==> src/rtl/guess_entry_controller.sv <==
// Numberle guess-path controller: keypad digit entry, delete/submit handling,
// per-digit scoring against the secret, feedback LEDs and seven-segment scan.
module guess_entry_controller #(
    parameter int MAX_GUESSES = 6,
    parameter int SCAN_BIT    = 18
) (
    input  logic        clock,
    input  logic        reset,
    input  logic        key_valid,
    input  logic [3:0]  key_code,
    input  logic        btnR,
    input  logic        btnL,
    input  logic [15:0] secret,
    output logic [3:0]  anode,
    output logic [3:0]  hex_out,
    output logic [15:0] led,
    output logic        win,
    output logic        game_over
);

    // Only the bits up to the scan position are observable, so the scan
    // counter stops there; at the default SCAN_BIT this is the full 20 bits.
    localparam int CNT_W = SCAN_BIT + 2;

    typedef enum logic [1:0] {
        ENTRY = 2'd0,
        SCORE = 2'd1,
        WON   = 2'd2,
        LOST  = 2'd3
    } state_t;

    state_t             state_q, state_d;
    logic [1:0]         k_q, k_d;
    logic [15:0]        buf_q, buf_d;
    logic [2:0]         cursor_q, cursor_d;
    logic [3:0]         count_q, count_d;
    logic               all_exact_q, all_exact_d;
    logic [CNT_W-1:0]   cnt_q, cnt_d;
    logic               btnr_prev_q, btnl_prev_q;
    logic [3:0]         anode_q, anode_d;
    logic [3:0]         hex_q, hex_d;
    logic [15:0]        led_q, led_d;

    logic               btnr_rise, btnl_rise;
    logic [1:0]         del_idx;
    logic [3:0]         guess_nib;
    logic [1:0]         digit_fb;
    logic [15:0]        disp_src;
    logic [1:0]         scan_pos;
    logic [3:0]         scan_nib;

    function automatic logic [7:0] thermo(input logic [3:0] n);
        logic [7:0] t;
        for (int i = 0; i < 8; i++) begin
            t[i] = (4'(i) < n);
        end
        return t;
    endfunction

    // Exact match wins; otherwise any other secret position holding the same
    // digit counts as misplaced, with no multiplicity accounting.
    function automatic logic [1:0] score_digit(input logic [3:0] g,
                                               input logic [15:0] sec,
                                               input logic [1:0] k);
        logic present;
        present = 1'b0;
        for (int j = 0; j < 4; j++) begin
            if ((j[1:0] != k) && (sec[4*j +: 4] == g)) begin
                present = 1'b1;
            end
        end
        if (sec[{k, 2'b00} +: 4] == g) begin
            return 2'b10;
        end else if (present) begin
            return 2'b01;
        end else begin
            return 2'b00;
        end
    endfunction

    assign btnr_rise = btnR & ~btnr_prev_q;
    assign btnl_rise = btnL & ~btnl_prev_q;
    assign del_idx   = cursor_q[1:0] - 2'd1;
    assign guess_nib = buf_q[{k_q, 2'b00} +: 4];
    assign digit_fb  = score_digit(guess_nib, secret, k_q);

    always_comb begin
        state_d     = state_q;
        k_d         = k_q;
        buf_d       = buf_q;
        cursor_d    = cursor_q;
        count_d     = count_q;
        all_exact_d = all_exact_q;
        led_d       = led_q;

        case (state_q)
            ENTRY: begin
                if (btnl_rise && (cursor_q != 3'd0)) begin
                    cursor_d = cursor_q - 3'd1;
                    buf_d[{del_idx, 2'b00} +: 4] = 4'hF;
                end else if (key_valid && (key_code <= 4'd9) && (cursor_q < 3'd4)) begin
                    buf_d[{cursor_q[1:0], 2'b00} +: 4] = key_code;
                    cursor_d = cursor_q + 3'd1;
                end else if (btnr_rise && (cursor_q == 3'd4)) begin
                    state_d     = SCORE;
                    k_d         = 2'd0;
                    all_exact_d = 1'b1;
                end
            end
            SCORE: begin
                led_d[{k_q, 1'b0} +: 2] = digit_fb;
                all_exact_d = all_exact_q & (digit_fb == 2'b10);
                if (k_q == 2'd3) begin
                    if (all_exact_q && (digit_fb == 2'b10)) begin
                        state_d = WON;
                    end else begin
                        count_d = count_q + 4'd1;
                        led_d[15:8] = thermo(count_d);
                        if (count_d == 4'(MAX_GUESSES)) begin
                            state_d = LOST;
                        end else begin
                            state_d  = ENTRY;
                            buf_d    = 16'hFFFF;
                            cursor_d = 3'd0;
                        end
                    end
                end else begin
                    k_d = k_q + 2'd1;
                end
            end
            default: begin
                // WON and LOST hold until reset
            end
        endcase
    end

    assign cnt_d    = cnt_q + 1'b1;
    assign disp_src = (state_q == LOST) ? secret : buf_q;
    assign scan_pos = cnt_q[SCAN_BIT+1:SCAN_BIT];
    assign scan_nib = disp_src[{scan_pos, 2'b00} +: 4];

    // A blank digit turns every anode off and leaves hex_out where it was.
    always_comb begin
        anode_d = 4'hF;
        hex_d   = hex_q;
        if (scan_nib != 4'hF) begin
            hex_d = scan_nib;
            case (scan_pos)
                2'd0:    anode_d = 4'b0111;
                2'd1:    anode_d = 4'b1011;
                2'd2:    anode_d = 4'b1101;
                default: anode_d = 4'b1110;
            endcase
        end
    end

    always_ff @(posedge clock) begin
        if (reset) begin
            state_q     <= ENTRY;
            k_q         <= 2'd0;
            buf_q       <= 16'hFFFF;
            cursor_q    <= 3'd0;
            count_q     <= 4'd0;
            all_exact_q <= 1'b0;
            cnt_q       <= '0;
            btnr_prev_q <= 1'b1;
            btnl_prev_q <= 1'b1;
            anode_q     <= 4'hF;
            hex_q       <= 4'h0;
            led_q       <= 16'h0000;
        end else begin
            state_q     <= state_d;
            k_q         <= k_d;
            buf_q       <= buf_d;
            cursor_q    <= cursor_d;
            count_q     <= count_d;
            all_exact_q <= all_exact_d;
            cnt_q       <= cnt_d;
            btnr_prev_q <= btnR;
            btnl_prev_q <= btnL;
            anode_q     <= anode_d;
            hex_q       <= hex_d;
            led_q       <= led_d;
        end
    end

    assign anode     = anode_q;
    assign hex_out   = hex_q;
    assign led       = led_q;
    assign win       = (state_q == WON);
    assign game_over = (state_q == WON) || (state_q == LOST);

endmodule

==> config.mk <==
export PLATFORM = asap7
export DESIGN_NAME = guess_entry_controller
export DESIGN_NICKNAME = d
export VERILOG_FILES = /design/src/rtl/guess_entry_controller.sv
export SDC_FILE = /design/constraint.sdc
export NUM_CORES = 1
export LEC_CHECK = 0
export ABC_CLOCK_PERIOD_IN_PS = 1091
export BUFFER_PORTS_ARGS = -buffer_cell BUFx3_ASAP7_75t_R
export CORE_ASPECT_RATIO = 0.5
export CORE_MARGIN = 1
export CORE_UTILIZATION = 40
export CORNER = TC
export CTS_CLUSTER_SIZE = 14
export DETAILED_ROUTE_END_ITERATION = 8
export HOLD_SLACK_MARGIN = 10.0
export PLACE_DENSITY_LB_ADDON = 0.05
export SLEW_MARGIN = 20
export SYNTH_ARGS = -nofsm -noshare
export SYNTH_HDL_FRONTEND = slang
export SYNTH_SLANG_ARGS = --single-unit
==> constraint.sdc <==
# times in ps, capacitances in fF
create_clock -name clock -period 1091 [get_ports clock]
set_clock_uncertainty 5 [all_clocks]
set_input_delay 109.1 -clock clock [delete_from_list [all_inputs] [get_ports clock]]
set_output_delay 109.1 -clock clock [all_outputs]
set_load 5 [all_outputs]
## Word-level counts from Yosys, hierarchy flattened

Cells that the tools add are included.

- Flip-flop bits (word level): 74
- Output and inout bits: 26
- Word-level logic and storage cells: 135

- Add/sub/neg operators: 9
- Magnitude comparators: 10
- Equality and inequality tests: 26
- Shift operators: 9
- Muxes and demuxes: 41
- Bitwise operators: 7
- Reductions and logical operators: 21

Operator list:

| operator | number |
|---|---|
| 16-bit two-way mux | 6 |
| 16-bit bitwise mux | 3 |
| 16-bit by 5-bit variable part select with 4-bit output | 3 |
| 16-bit one-hot mux with 2 select lines | 1 |
| 4-bit by 6-bit variable shift with 16-bit output (first input constant) | 2 |
| 2-bit two-way mux | 11 |
| 20-bit by 1-bit adder with 20-bit output (second input constant) | 1 |
| 4-bit == test | 5 |
| 3-bit by 4-bit less-than comparator with 1-bit output (first input constant) | 4 |
| 8-bit two-way mux | 2 |
| 2-bit by 5-bit variable shift with 16-bit output (first input constant) | 1 |
| 2-bit by 5-bit variable part select with 16-bit output | 1 |
| 4-bit by 6-bit variable part select with 16-bit output | 1 |
| 4-bit by 6-bit variable part select with 16-bit output (first input constant) | 1 |
| 3-bit two-way mux | 5 |
| 5-bit AND reduction | 3 |
| 2-bit != test (second input constant) | 7 |
| 4-bit negator with 6-bit output | 2 |
| 4-bit one-hot mux with 3 select lines | 1 |
| 2-bit == test (second input constant) | 5 |
| 1-bit logical AND | 9 |
| 1-bit by 4-bit less-than comparator with 1-bit output (first input constant) | 2 |
| 2-bit by 4-bit less-than comparator with 1-bit output (first input constant) | 2 |
| 1-bit two-way mux | 8 |
| other kinds (27) | 37 |

## Logic depth before layout (Yosys ltp)

Gate-level depths: netlist of run 1.

- Depth after elaboration: 14
- Mapped depth: 10
- Mapped depth without buffers: 7

## Worst setup path after synthesis of run 1

Ideal clock, no wire load.

- Kind: reg-to-reg
- Start point: reg cnt_q[0]
- End point: reg cnt_q[19]
- Library setup time: 14.9 ps
- Arrival time: 352.9 ps
- Path slack: 718.2 ps
- Cell stages (with the launch flop): 8
- Path buffers: 0
- Cell sequence: DFFHQNx1 OR5x1 OR4x1 OR4x1 OR5x1 NOR2x1 XNOR2x1 AND2x4

- Longest elaborated chain between the ends: 1

RTL lines:

| element | line | source |
|---|---|---|
| start: declaration | 38 | `logic [CNT_W-1:0] cnt_q, cnt_d;` |
| start signal: assignment | 178 | `cnt_q <= cnt_d;` |
| 20-bit by 1-bit adder with 20-bit output | 137 | `assign cnt_d = cnt_q + 1'b1;` |

Every way passes these cells.
A chain may end at the register's enable or synchronous reset.

## Worst setup path in the final report of run 1

- Start point: reg k_q[1]
- End point: reg count_q[2]

- Longest elaborated chain between the ends: 13
- Elaborated cells on any way between the ends: 26

RTL lines:

| element | line | source |
|---|---|---|
| start: declaration | 33 | `logic [1:0] k_q, k_d;` |
| start signal: assignment | 173 | `k_q <= k_d;` |
| 16-bit by 5-bit variable part select with 4-bit output | 84 | `assign guess_nib = buf_q[{k_q, 2'b00} +: 4];` |
| 4-bit == test | 68 | `if ((j[1:0] != k) && (sec[4*j +: 4] == g)) begin` |
| 1-bit logical AND | 68 |  |
| 1-bit two-way mux (4 in a row) | 68 |  |
| 1-bit two-way mux | 74 | `end else if (present) begin` |
| 2-bit two-way mux | 72 | `if (sec[{k, 2'b00} +: 4] == g) begin` |
| 2-bit == test | 114 | `if (all_exact_q && (digit_fb == 2'b10)) begin` |
| 1-bit logical AND | 114 |  |
| 1-bit inverter (no source line) | - |  |
| 3-bit AND reduction (no source line) (*) | - |  |
| end signal: assignment | 176 | `count_q <= count_d;` |
| end: declaration | 36 | `logic [3:0] count_q, count_d;` |

Mark *: on every way between the ends. The rest lies on a longest branch, timed or not.

==> impl_metrics.json, run 1 <==
{
  "cts_buffer_depth": 2,
  "wl_m2_um": 722,
  "yosysWarnings": 1,
  "fin_crit_ps": 493,
  "rsz0062_at_grt": "no",
  "ios": 51,
  "tritoncts": "done",
  "drive_gt1_share_pct": 36.6,
  "synth.avg_cell_area_um2": 0.127,
  "regToRegStartpoint": "k_q[1]",
  "arrival_ps": 541,
  "r2r_end": "count_q[2]",
  "antenna_cells": 0,
  "cp_max_fo": 28,
  "rrSetupSlack_ps": 598,
  "slew_headroom_pct": 28.8,
  "route.detailed.drc": 0,
  "clk_pin_slew_ps": 27,
  "gr-usage-all-layers_pct": 7.93,
  "coreArea_um2": 164,
  "pwr-share-comb_pct": 16.4,
  "numPortBuffers": 50,
  "switching_share_pct": 29.2,
  "worstHoldPathCells": 1,
  "grt_pass1_vias": 4277,
  "wl_m4_um": 108,
  "drt_wl_total_um": 1480,
  "holdWs_ps": 48.1,
  "final_hold_viol_count": 0,
  "clk_latency_ps": 66,
  "holdBufCountCts": 0,
  "final_nets": 593,
  "start_util_pct": 41.6,
  "setup_tns_ps": 0,
  "place.gp.congestion": 0.568,
  "cts_resized": 0,
  "m3WireLength_um": 610,
  "routedWlPerCell_um": 2.31,
  "nFillCells": 830,
  "vias": 4858,
  "syn_nets": 564,
  "htreeDepth": 3,
  "drv_slew": 0,
  "netlist_area_um2": 68.2,
  "pwr-share-seq_pct": 51.5,
  "die_h_um": 11.2,
  "grt_max_degree": 57,
  "final_util_pct": 45.2,
  "cts_buffers": 9,
  "cap_violations": 0,
  "dr.pass1.iters": 3,
  "ff2ff_path_depth": 7,
  "dp_hpwl_um": 1080,
  "worstMarginPinSlew_ps": 228,
  "worstPathRequired_ps": 1139,
  "synth_seq_cells": 74,
  "cts_setup_buffers": 0,
  "clockRootBuffer": "BUFx4",
  "period_share_pct": 45.2,
  "worstHoldStart": "led[9]",
  "cp-end-kind": "register",
  "die_w_um": 20.5,
  "ant_nets": 0,
  "p_sw_uw": 47.9,
  "ir_worst_vdd_uv": 718,
  "power.leakage_uw": 0.0695,
  "outcome": "finished, final reports clean",
  "setup_viol": 0,
  "synthToLayoutAreaGrowth_pct": 8.68,
  "critPathKind": "register to register",
  "yosysSeqAreaShare_pct": 31.6,
  "row_count": 33,
  "gr-total-overflow": 0,
  "start_kind": "register",
  "holdPathEnd": "led[9]",
  "timing.fmax_ghz": 2.03,
  "hp-class": "register to register",
  "viasPerCell": 7.60,
  "clockPowerShare_pct": 32.2,
  "power_density_nw_per_um2": 2210,
  "ys_types": 35,
  "drtIter0Drc": 188,
  "cts.sinks": 74,
  "die_area_um2": 230,
  "p_int_uw": 116,
  "grt_first_pass_wirelength_um": 2230,
  "syn_inst": 539
}
-- how the worst max path moves through the flow --
stage                   from    endpoint  slack [ps]  depth (start not counted)
finish                k_q[1]  count_q[2]         598                          7
global route          k_q[1]  count_q[2]         584                          7
CTS                   k_q[1]  count_q[2]         600                          7
detailed placement    k_q[1]  count_q[2]         601                          7
global placement      k_q[1]  count_q[2]         609                          7
floorplan           cnt_q[0]   cnt_q[19]         718                          7
-- metal layers --
metal / part of all wire (%) / track usage [%]
M7: 0 / 0
M6: 0 / 0
M5: 2.2 / 1.63
M4: 7.3 / 2.53
M3: 41 / 13.4
M2: 49 / 21.4
-- area by class of cell --
type,count,area (um2),share of cell area (%)
clock buffers,10,1.04,1.40
clock inverters,6,1.02,1.38
inverters,54,2.39,3.23
multi-input cells,379,41.8,56.4
flip-flops and latches,74,21.6,29.1
well taps,66,1.92,2.60
repair buffers,50,4.37,5.90
-- worst max-delay path, stage by stage (launching register included) --
cell and delay, ps:
DFFHQNx1 130, INVx2 87, AO211x2 55, AOI22x1 14, OR4x1 51, OR3x1 60, NAND2x1 39, OA211x2 35
-- power by group through the flow --
stage               Combinational [uW]  Clock [uW]  Sequential, uW
finish                            26.8        52.7            84.4
detailed placement                26.8           0            87.9
global route                      28.0        56.2            84.5
CTS                               26.9        53.6            84.4
floorplan                         21.4           0            87.2
global placement                  26.8           0            87.9
-- sequential cells by signal (all words and copies together) (netlist names) --
signal	flops
buf_q	16
led	16
cursor_q	3
all_exact_q	1
state_q	2
cnt_q	20
k_q	2
hex_out	4
btnr_prev_q	1
anode	4
btnl_prev_q	1
count_q	4
-- cells in the final DEF (no fill, tap or decap), types with 2 or more instances in the layout --
| cell type | count |
|---|---|
| DFFHQNx1 | 74 |
| NAND2x1 | 56 |
| INVx1 | 52 |
| BUFx3 | 50 |
| AND2x2 | 38 |
| AO21x1 | 28 |
| OR2x2 | 24 |
| AND3x1 | 24 |
| OR3x1 | 20 |
| OA21x2 | 20 |
| XNOR2x2 | 19 |
| OA211x2 | 18 |
| AOI21x1 | 17 |
| OR4x1 | 16 |
| AO211x2 | 16 |
| AND4x1 | 13 |
| NOR2x1 | 13 |
| AOI211x1 | 12 |
| OAI21x1 | 10 |
| BUFx4 | 9 |
| AO32x1 | 7 |
| AND5x1 | 6 |
| XOR2x2 | 5 |
| AOI22x1 | 3 |
| OR5x1 | 3 |
| INVx3 | 3 |
| INVx2 | 2 |
| NAND3x1 | 2 |
| AO221x1 | 2 |
| CKINVDCx6p67 | 2 |
-- stage by stage --
stage | setup WS [ps] | std cells | area (um2) | power (uW)
4_1_cts | 600 | 639 | 74.1 | 165
5_1_grt | 584 | 639 | 74.1 | 169
6_report | 598 | 639 | 74.1 | 164
3_5_place_dp | 601 | 623 | 72.1 | 115
3_3_place_gp | 609 | 623 | 72.1 | 115
2_1_floorplan | 718 | 539 | 68.2 | 109
-- kinds of logic (layout without fill, tap and decap cells) --
family	Yosys count	count (layout)	share of synthesized area, %
simple gates	217	217	29.2
compound gates	137	137	26.1
buf+inv	86	120	7.08
flops	74	74	31.6
xor+xnor	25	25	5.90
-- cells in the mapped netlist, drive strengths merged --
library cell / number / area (um2)
OR4: 16 / 1.63
NOR3: 1 / 0.160
AND2: 39 / 3.47
XOR2: 5 / 0.802
OA211: 18 / 2.10
AO211: 16 / 3.73
XNOR2: 20 / 3.22
NAND2: 56 / 4.90
AO32: 7 / 0.816
OR2: 24 / 2.10
AOI21: 17 / 1.98
OAI21: 10 / 1.17
AOI22: 3 / 0.437
OAI22: 1 / 0.146
AND5: 6 / 0.700
OA21: 20 / 2.04
AND3: 24 / 2.10
AO22: 1 / 0.131
AOI221: 1 / 0.204
OR5: 3 / 0.350
INV: 54 / 2.38
AO221: 2 / 0.292
OR3: 20 / 1.75
BUF: 32 / 2.45
OA31: 1 / 0.219
AO21: 28 / 2.45
DFFHQN: 74 / 21.6
NAND3: 2 / 0.321
AOI211: 12 / 2.10
AND4: 13 / 1.33
NOR2: 13 / 1.14
No activity file was read; power rests on OpenSTA's default activity.
==> inputs of run 2 (changes only) <==
--- a/config.mk
+++ b/config.mk
@@ -5,7 +5,7 @@
 export SDC_FILE = /design/constraint.sdc
 export NUM_CORES = 1
 export LEC_CHECK = 0
-export ABC_CLOCK_PERIOD_IN_PS = 1091
+export ABC_CLOCK_PERIOD_IN_PS = 410
 export BUFFER_PORTS_ARGS = -buffer_cell BUFx3_ASAP7_75t_R
 export CORE_ASPECT_RATIO = 0.5
 export CORE_MARGIN = 1
==> constraint.sdc (replaced) <==
# times in ps, capacitances in fF
create_clock -name clock -period 410 [get_ports clock]
set_clock_uncertainty 5 [all_clocks]
set_input_delay 41 -clock clock [delete_from_list [all_inputs] [get_ports clock]]
set_output_delay 41 -clock clock [all_outputs]
set_load 5 [all_outputs]
==> impl_metrics.json, run 2 (same netlist as run 1, synthesis figures left out) <==
{
  "tritoncts": "done",
  "regMostFlops": "cnt_q",
  "worstPathRequired_ps": 458,
  "timing.fmax_ghz": 2.61,
  "grt_util_m2_pct": 20.8,
  "top_usage_layer": "M2",
  "gr-usage-all-layers_pct": 7.83,
  "drive_gt1_share_pct": 38.6,
  "wl_m4_um": 90,
  "die_area_um2": 230,
  "row_count": 33,
  "cp-startpoint": "k_q[1]",
  "cp-end-kind": "register",
  "cts_buffer_depth": 2,
  "arrival_ps": 431,
  "route.detailed.drc": 0,
  "clk_pin_slew_ps": 24,
  "clockRootBuffer": "BUFx4",
  "antenna_cells": 0,
  "cap_violations": 0,
  "final_hold_viol_count": 0,
  "setup_viol": 0,
  "regToRegStartpoint": "k_q[1]",
  "start_util_pct": 41.6,
  "drt_wl_total_um": 1450,
  "rsz0062_at_grt": "no",
  "cp-endpoint": "led[8]",
  "ios": 51,
  "ff2ff_path_depth": 7,
  "numPortBuffers": 50,
  "power_density_nw_per_um2": 6290,
  "fin_crit_ps": 383,
  "fin_area_um2": 75.9,
  "place.gp.congestion": 0.545,
  "layout.area.seq_um2": 21.6,
  "placed_cell_area_um2": 73.3,
  "synthToLayoutAreaGrowth_pct": 11.3,
  "ir_worst_vdd_uv": 1710,
  "m3_usage_pct": 13.4,
  "ant_nets": 0,
  "cts_buffers": 9,
  "critPathKind": "register to register",
  "drv_slew": 0,
  "final_cell_mix": "DFFHQNx1, BUFx3, NAND2x1, INVx1, AND2x2",
  "drtIter0Drc": 115,
  "grt_first_pass_wirelength_um": 2250,
  "start_kind": "register",
  "slew_headroom_pct": 65.5,
  "rrSetupSlack_ps": 27,
  "grt_max_degree": 30,
  "worstMarginPinSlew_ps": 110,
  "period_share_pct": 93.4,
  "vias": 4892,
  "final_common_cell": "DFFHQNx1",
  "viasPerCell": 7.45,
  "hp-class": "input pin to register",
  "clk_latency_ps": 64,
  "dp_hpwl_um": 1080,
  "final_nets": 611,
  "setup_tns_ps": 0,
  "gr-total-overflow": 0,
  "wl_m2_um": 715,
  "grt_use_m4_pct": 2.38,
  "r2r_end": "led[8]",
  "m3WireLength_um": 608,
  "nFillCells": 879,
  "cts.sinks": 74,
  "coreArea_um2": 164,
  "grt_pass1_vias": 4428,
  "dr.pass1.iters": 4,
  "htreeDepth": 3,
  "worstHoldPathCells": 2,
  "largest_reg_flops": 20,
  "power.leakage_uw": 0.0738,
  "cp_max_fo": 17,
  "routedWlPerCell_um": 2.20,
  "die_h_um": 11.2,
  "multi_input_area_um2": 41.8,
  "outcome": "finished, final reports clean",
  "die_w_um": 20.5
}
-- run 2: cell types whose count changed in the layout (fill, tap and decap cells not counted), sizes merged --
cell     previous run  this run
BUF                60        81
CKINVDC             2         0
INV                58        57
-- run 2: timing repair --
action / in CTS / in global routing
setup buffers: 0 / 0
resized for setup: 0 / 0
hold buffers: 4 / 0
hold endpoints to repair: 2 / 0
-- run 2: layout make-up --
class	instances	share of cell area (%)
inverter	54	3.15
clock inverter	3	0.384
multi-input combinational	379	55.1
sequential	74	28.4
tap	66	2.54
clock buffer	13	2.61
timing repair buffer	68	7.84
-- run 2: how the worst min path moves through the flow --
stage                       from     endpoint
after floorplan             btnR  btnr_prev_q
after global placement    led[9]       led[9]
after detailed placement  led[9]       led[9]
after CTS                  reset      led[11]
after global routing       reset      led[11]
final                      reset      led[11]
-- run 2: power breakdown --
part / total (uW) / switching, uW / internal, uW / leakage [uW]
clock network: 181 / 82.2 / 98.9 / 0.00307
registers: 224 / 4.89 / 220 / 0.0161
logic: 72.0 / 35.3 / 36.7 / 0.0546
total: 478 / 122 / 355 / 0.0738
-- run 2: per-stage QoR --
stage	total power, uW	hold WS (ps)	setup slack [ps]	std cells	util (%)
after global placement	305	50.0	33.8	637	44.7
after global routing	491	13.1	12.9	657	46.3
final	478	13.2	27.3	657	46.3
after detailed placement	305	50.0	27.4	637	44.7
after CTS	481	11.7	28.2	657	46.3
after floorplan	289	46.1	37.2	539	-
-- run 2: metal layers --
layer / part of all wire, % / vias up
M1: - / 1968
M2: 49 / 2694
M3: 42 / 192
M4: 6.2 / 38
M5: 2.2 / 0
M6: 0 / 0
M7: 0 / -
-- run 2: worst max-delay path, stage by stage (launching register included) --
cell	delay, ps
DFFHQNx1	66
INVx2	48
AO211x2	50
AOI22x1	13
OR4x1	51
OR3x1	60
NAND2x1	38
OA211x2	35
==> inputs of run 3 (changes only) <==
--- a/config.mk
+++ b/config.mk
@@ -15,7 +15,7 @@
 export DETAILED_ROUTE_END_ITERATION = 8
 export HOLD_SLACK_MARGIN = 10.0
 export PLACE_DENSITY_LB_ADDON = 0.05
-export SLEW_MARGIN = 20
+export SETUP_SLACK_MARGIN = 40.0
 export SYNTH_ARGS = -nofsm -noshare
 export SYNTH_HDL_FRONTEND = slang
 export SYNTH_SLANG_ARGS = --single-unit
==> impl_metrics.json, run 3 (same netlist as run 1, synthesis figures left out) <==
{
  "outcome": "finished, final reports clean",
  "die_h_um": 11.2,
  "dp_hpwl_um": 1090,
  "r2r_end": "led[4]",
  "rsz0062_at_grt": "yes",
  "cp_max_fo": 12,
  "grt_first_pass_wirelength_um": 2300,
  "die_w_um": 20.5,
  "grt_pass1_vias": 4488,
  "cts.sinks": 74,
  "ios": 51,
  "htreeDepth": 3,
  "cts_buffers": 9,
  "drtIter0Drc": 123,
  "rrSetupSlack_ps": 40,
  "cp-endpoint": "led[4]",
  "cp-startpoint": "k_q[1]",
  "viasPerCell": 7.35,
  "cp-end-kind": "register",
  "numPortBuffers": 50,
  "final_cell_mix": "BUFx3, DFFHQNx1, NAND2x1, INVx1, AND2x2",
  "routedWlPerCell_um": 2.23,
  "final_common_cell": "BUFx3",
  "row_count": 33,
  "gr-usage-all-layers_pct": 8.10,
  "place.gp.congestion": 0.546,
  "power_density_nw_per_um2": 5700,
  "final_nets": 630,
  "clk_latency_ps": 67,
  "drive_gt1_share_pct": 41.1,
  "clockRootBuffer": "BUFx4",
  "regMostFlops": "cnt_q",
  "timing.fmax_ghz": 2.70,
  "ant_nets": 0,
  "start_util_pct": 41.6,
  "tritoncts": "done",
  "dr.pass1.iters": 3,
  "largest_reg_flops": 20,
  "drv_slew": 0,
  "fin_crit_ps": 370,
  "setup_tns_ps": 0,
  "cap_violations": 0,
  "gr-total-overflow": 0,
  "setup_viol": 0,
  "start_kind": "register",
  "ff2ff_path_depth": 9,
  "slew_headroom_pct": 56.6,
  "grt_max_degree": 34,
  "finalPower_uw": 442,
  "fin_area_um2": 77.5,
  "vias": 4968,
  "ir_worst_vdd_uv": 1860,
  "die_area_um2": 230,
  "antenna_cells": 0,
  "worstPathRequired_ps": 459,
  "clk_pin_slew_ps": 27,
  "power.leakage_uw": 0.0767,
  "synthToLayoutAreaGrowth_pct": 13.6,
  "coreArea_um2": 164,
  "hp-class": "input pin to register",
  "critPathKind": "register to register",
  "cts_buffer_depth": 2,
  "final_hold_viol_count": 0,
  "arrival_ps": 418,
  "route.detailed.drc": 0,
  "worstMarginPinSlew_ps": 139,
  "period_share_pct": 90.2,
  "drt_wl_total_um": 1510,
  "placed_cell_area_um2": 73.4,
  "regToRegStartpoint": "k_q[1]"
}
[run 3: changes by cell type in the layout (fill, tap and decap cells not counted), sizes merged]
| cell | before | now |
|---|---|---|
| CKINVDC | 0 | 1 |
| INV | 57 | 58 |
| OA31 | 1 | 2 |
| BUF | 81 | 97 |
[run 3: metrics by stage]
step / utilization, % / std cells / hold slack (ps) / setup slack, ps
3_3_place_gp: 44.7 / 638 / 49.7 / 24.0
6_report: 47.2 / 676 / 22.2 / 40.3
4_1_cts: 46.7 / 667 / 20.6 / 39.3
5_1_grt: 47.2 / 676 / 18.7 / 33.1
2_1_floorplan: - / 539 / 46.1 / 37.2
3_5_place_dp: 44.7 / 638 / 49.3 / 20.2
[run 3: layout make-up]
cell class	instances	area, um2
Fill cell	854	86.6
Multi-Input combinational cell	380	42.2
Sequential cell	74	21.6
Timing Repair Buffer	86	7.55
Inverter	54	2.41
Tap cell	66	1.92
Clock buffer	11	1.20
Clock inverter	5	0.642
[run 3: how the worst min path moves through the flow]
stage | cells past startpoint | slack [ps] | from | to
floorplan | 1 | 46 | btnR | btnr_prev_q
global placement | 1 | 50 | led[9] | led[9]
detailed placement | 1 | 49 | led[9] | led[9]
CTS | 4 | 21 | btnR | btnr_prev_q
global route | 4 | 19 | btnR | btnr_prev_q
finish | 4 | 22 | btnR | btnr_prev_q
[run 3: power breakdown]
part / total [uW] / leakage (uW) / switching (uW) / internal [uW]
sequential: 224 / 0.0161 / 4.46 / 220
clock: 141 / 0.00195 / 83.1 / 58.3
combinational: 76.3 / 0.0586 / 37.1 / 39.1
total: 442 / 0.0767 / 125 / 317
[run 3: what timing repair did]
action / in CTS / in global routing
setup buffers: 8 / 7
hold endpoints to repair: 2 / 0
cloned: 1 / 2
pin swaps: 3 / 7
gates resized for setup: 7 / 2
setup endpoints to repair: 22 / 14
hold buffers: 4 / 0
[run 3: critical path, stage by stage (launching register included)]
cell	delay, ps
DFFHQNx1	63
BUFx3	30
BUFx6f	20
AND2x2	20
AO211x2	28
OA211x2	40
OAI22x1	35
OR2x6	43
AND5x1	43
AO32x1	27
[run 3: layer usage]
metal	wire [um]	track usage (%)
M2	728	21.1
M6	0	0
M3	645	14.3
M4	103	2.52
M7	0	0
M5	31	1.69
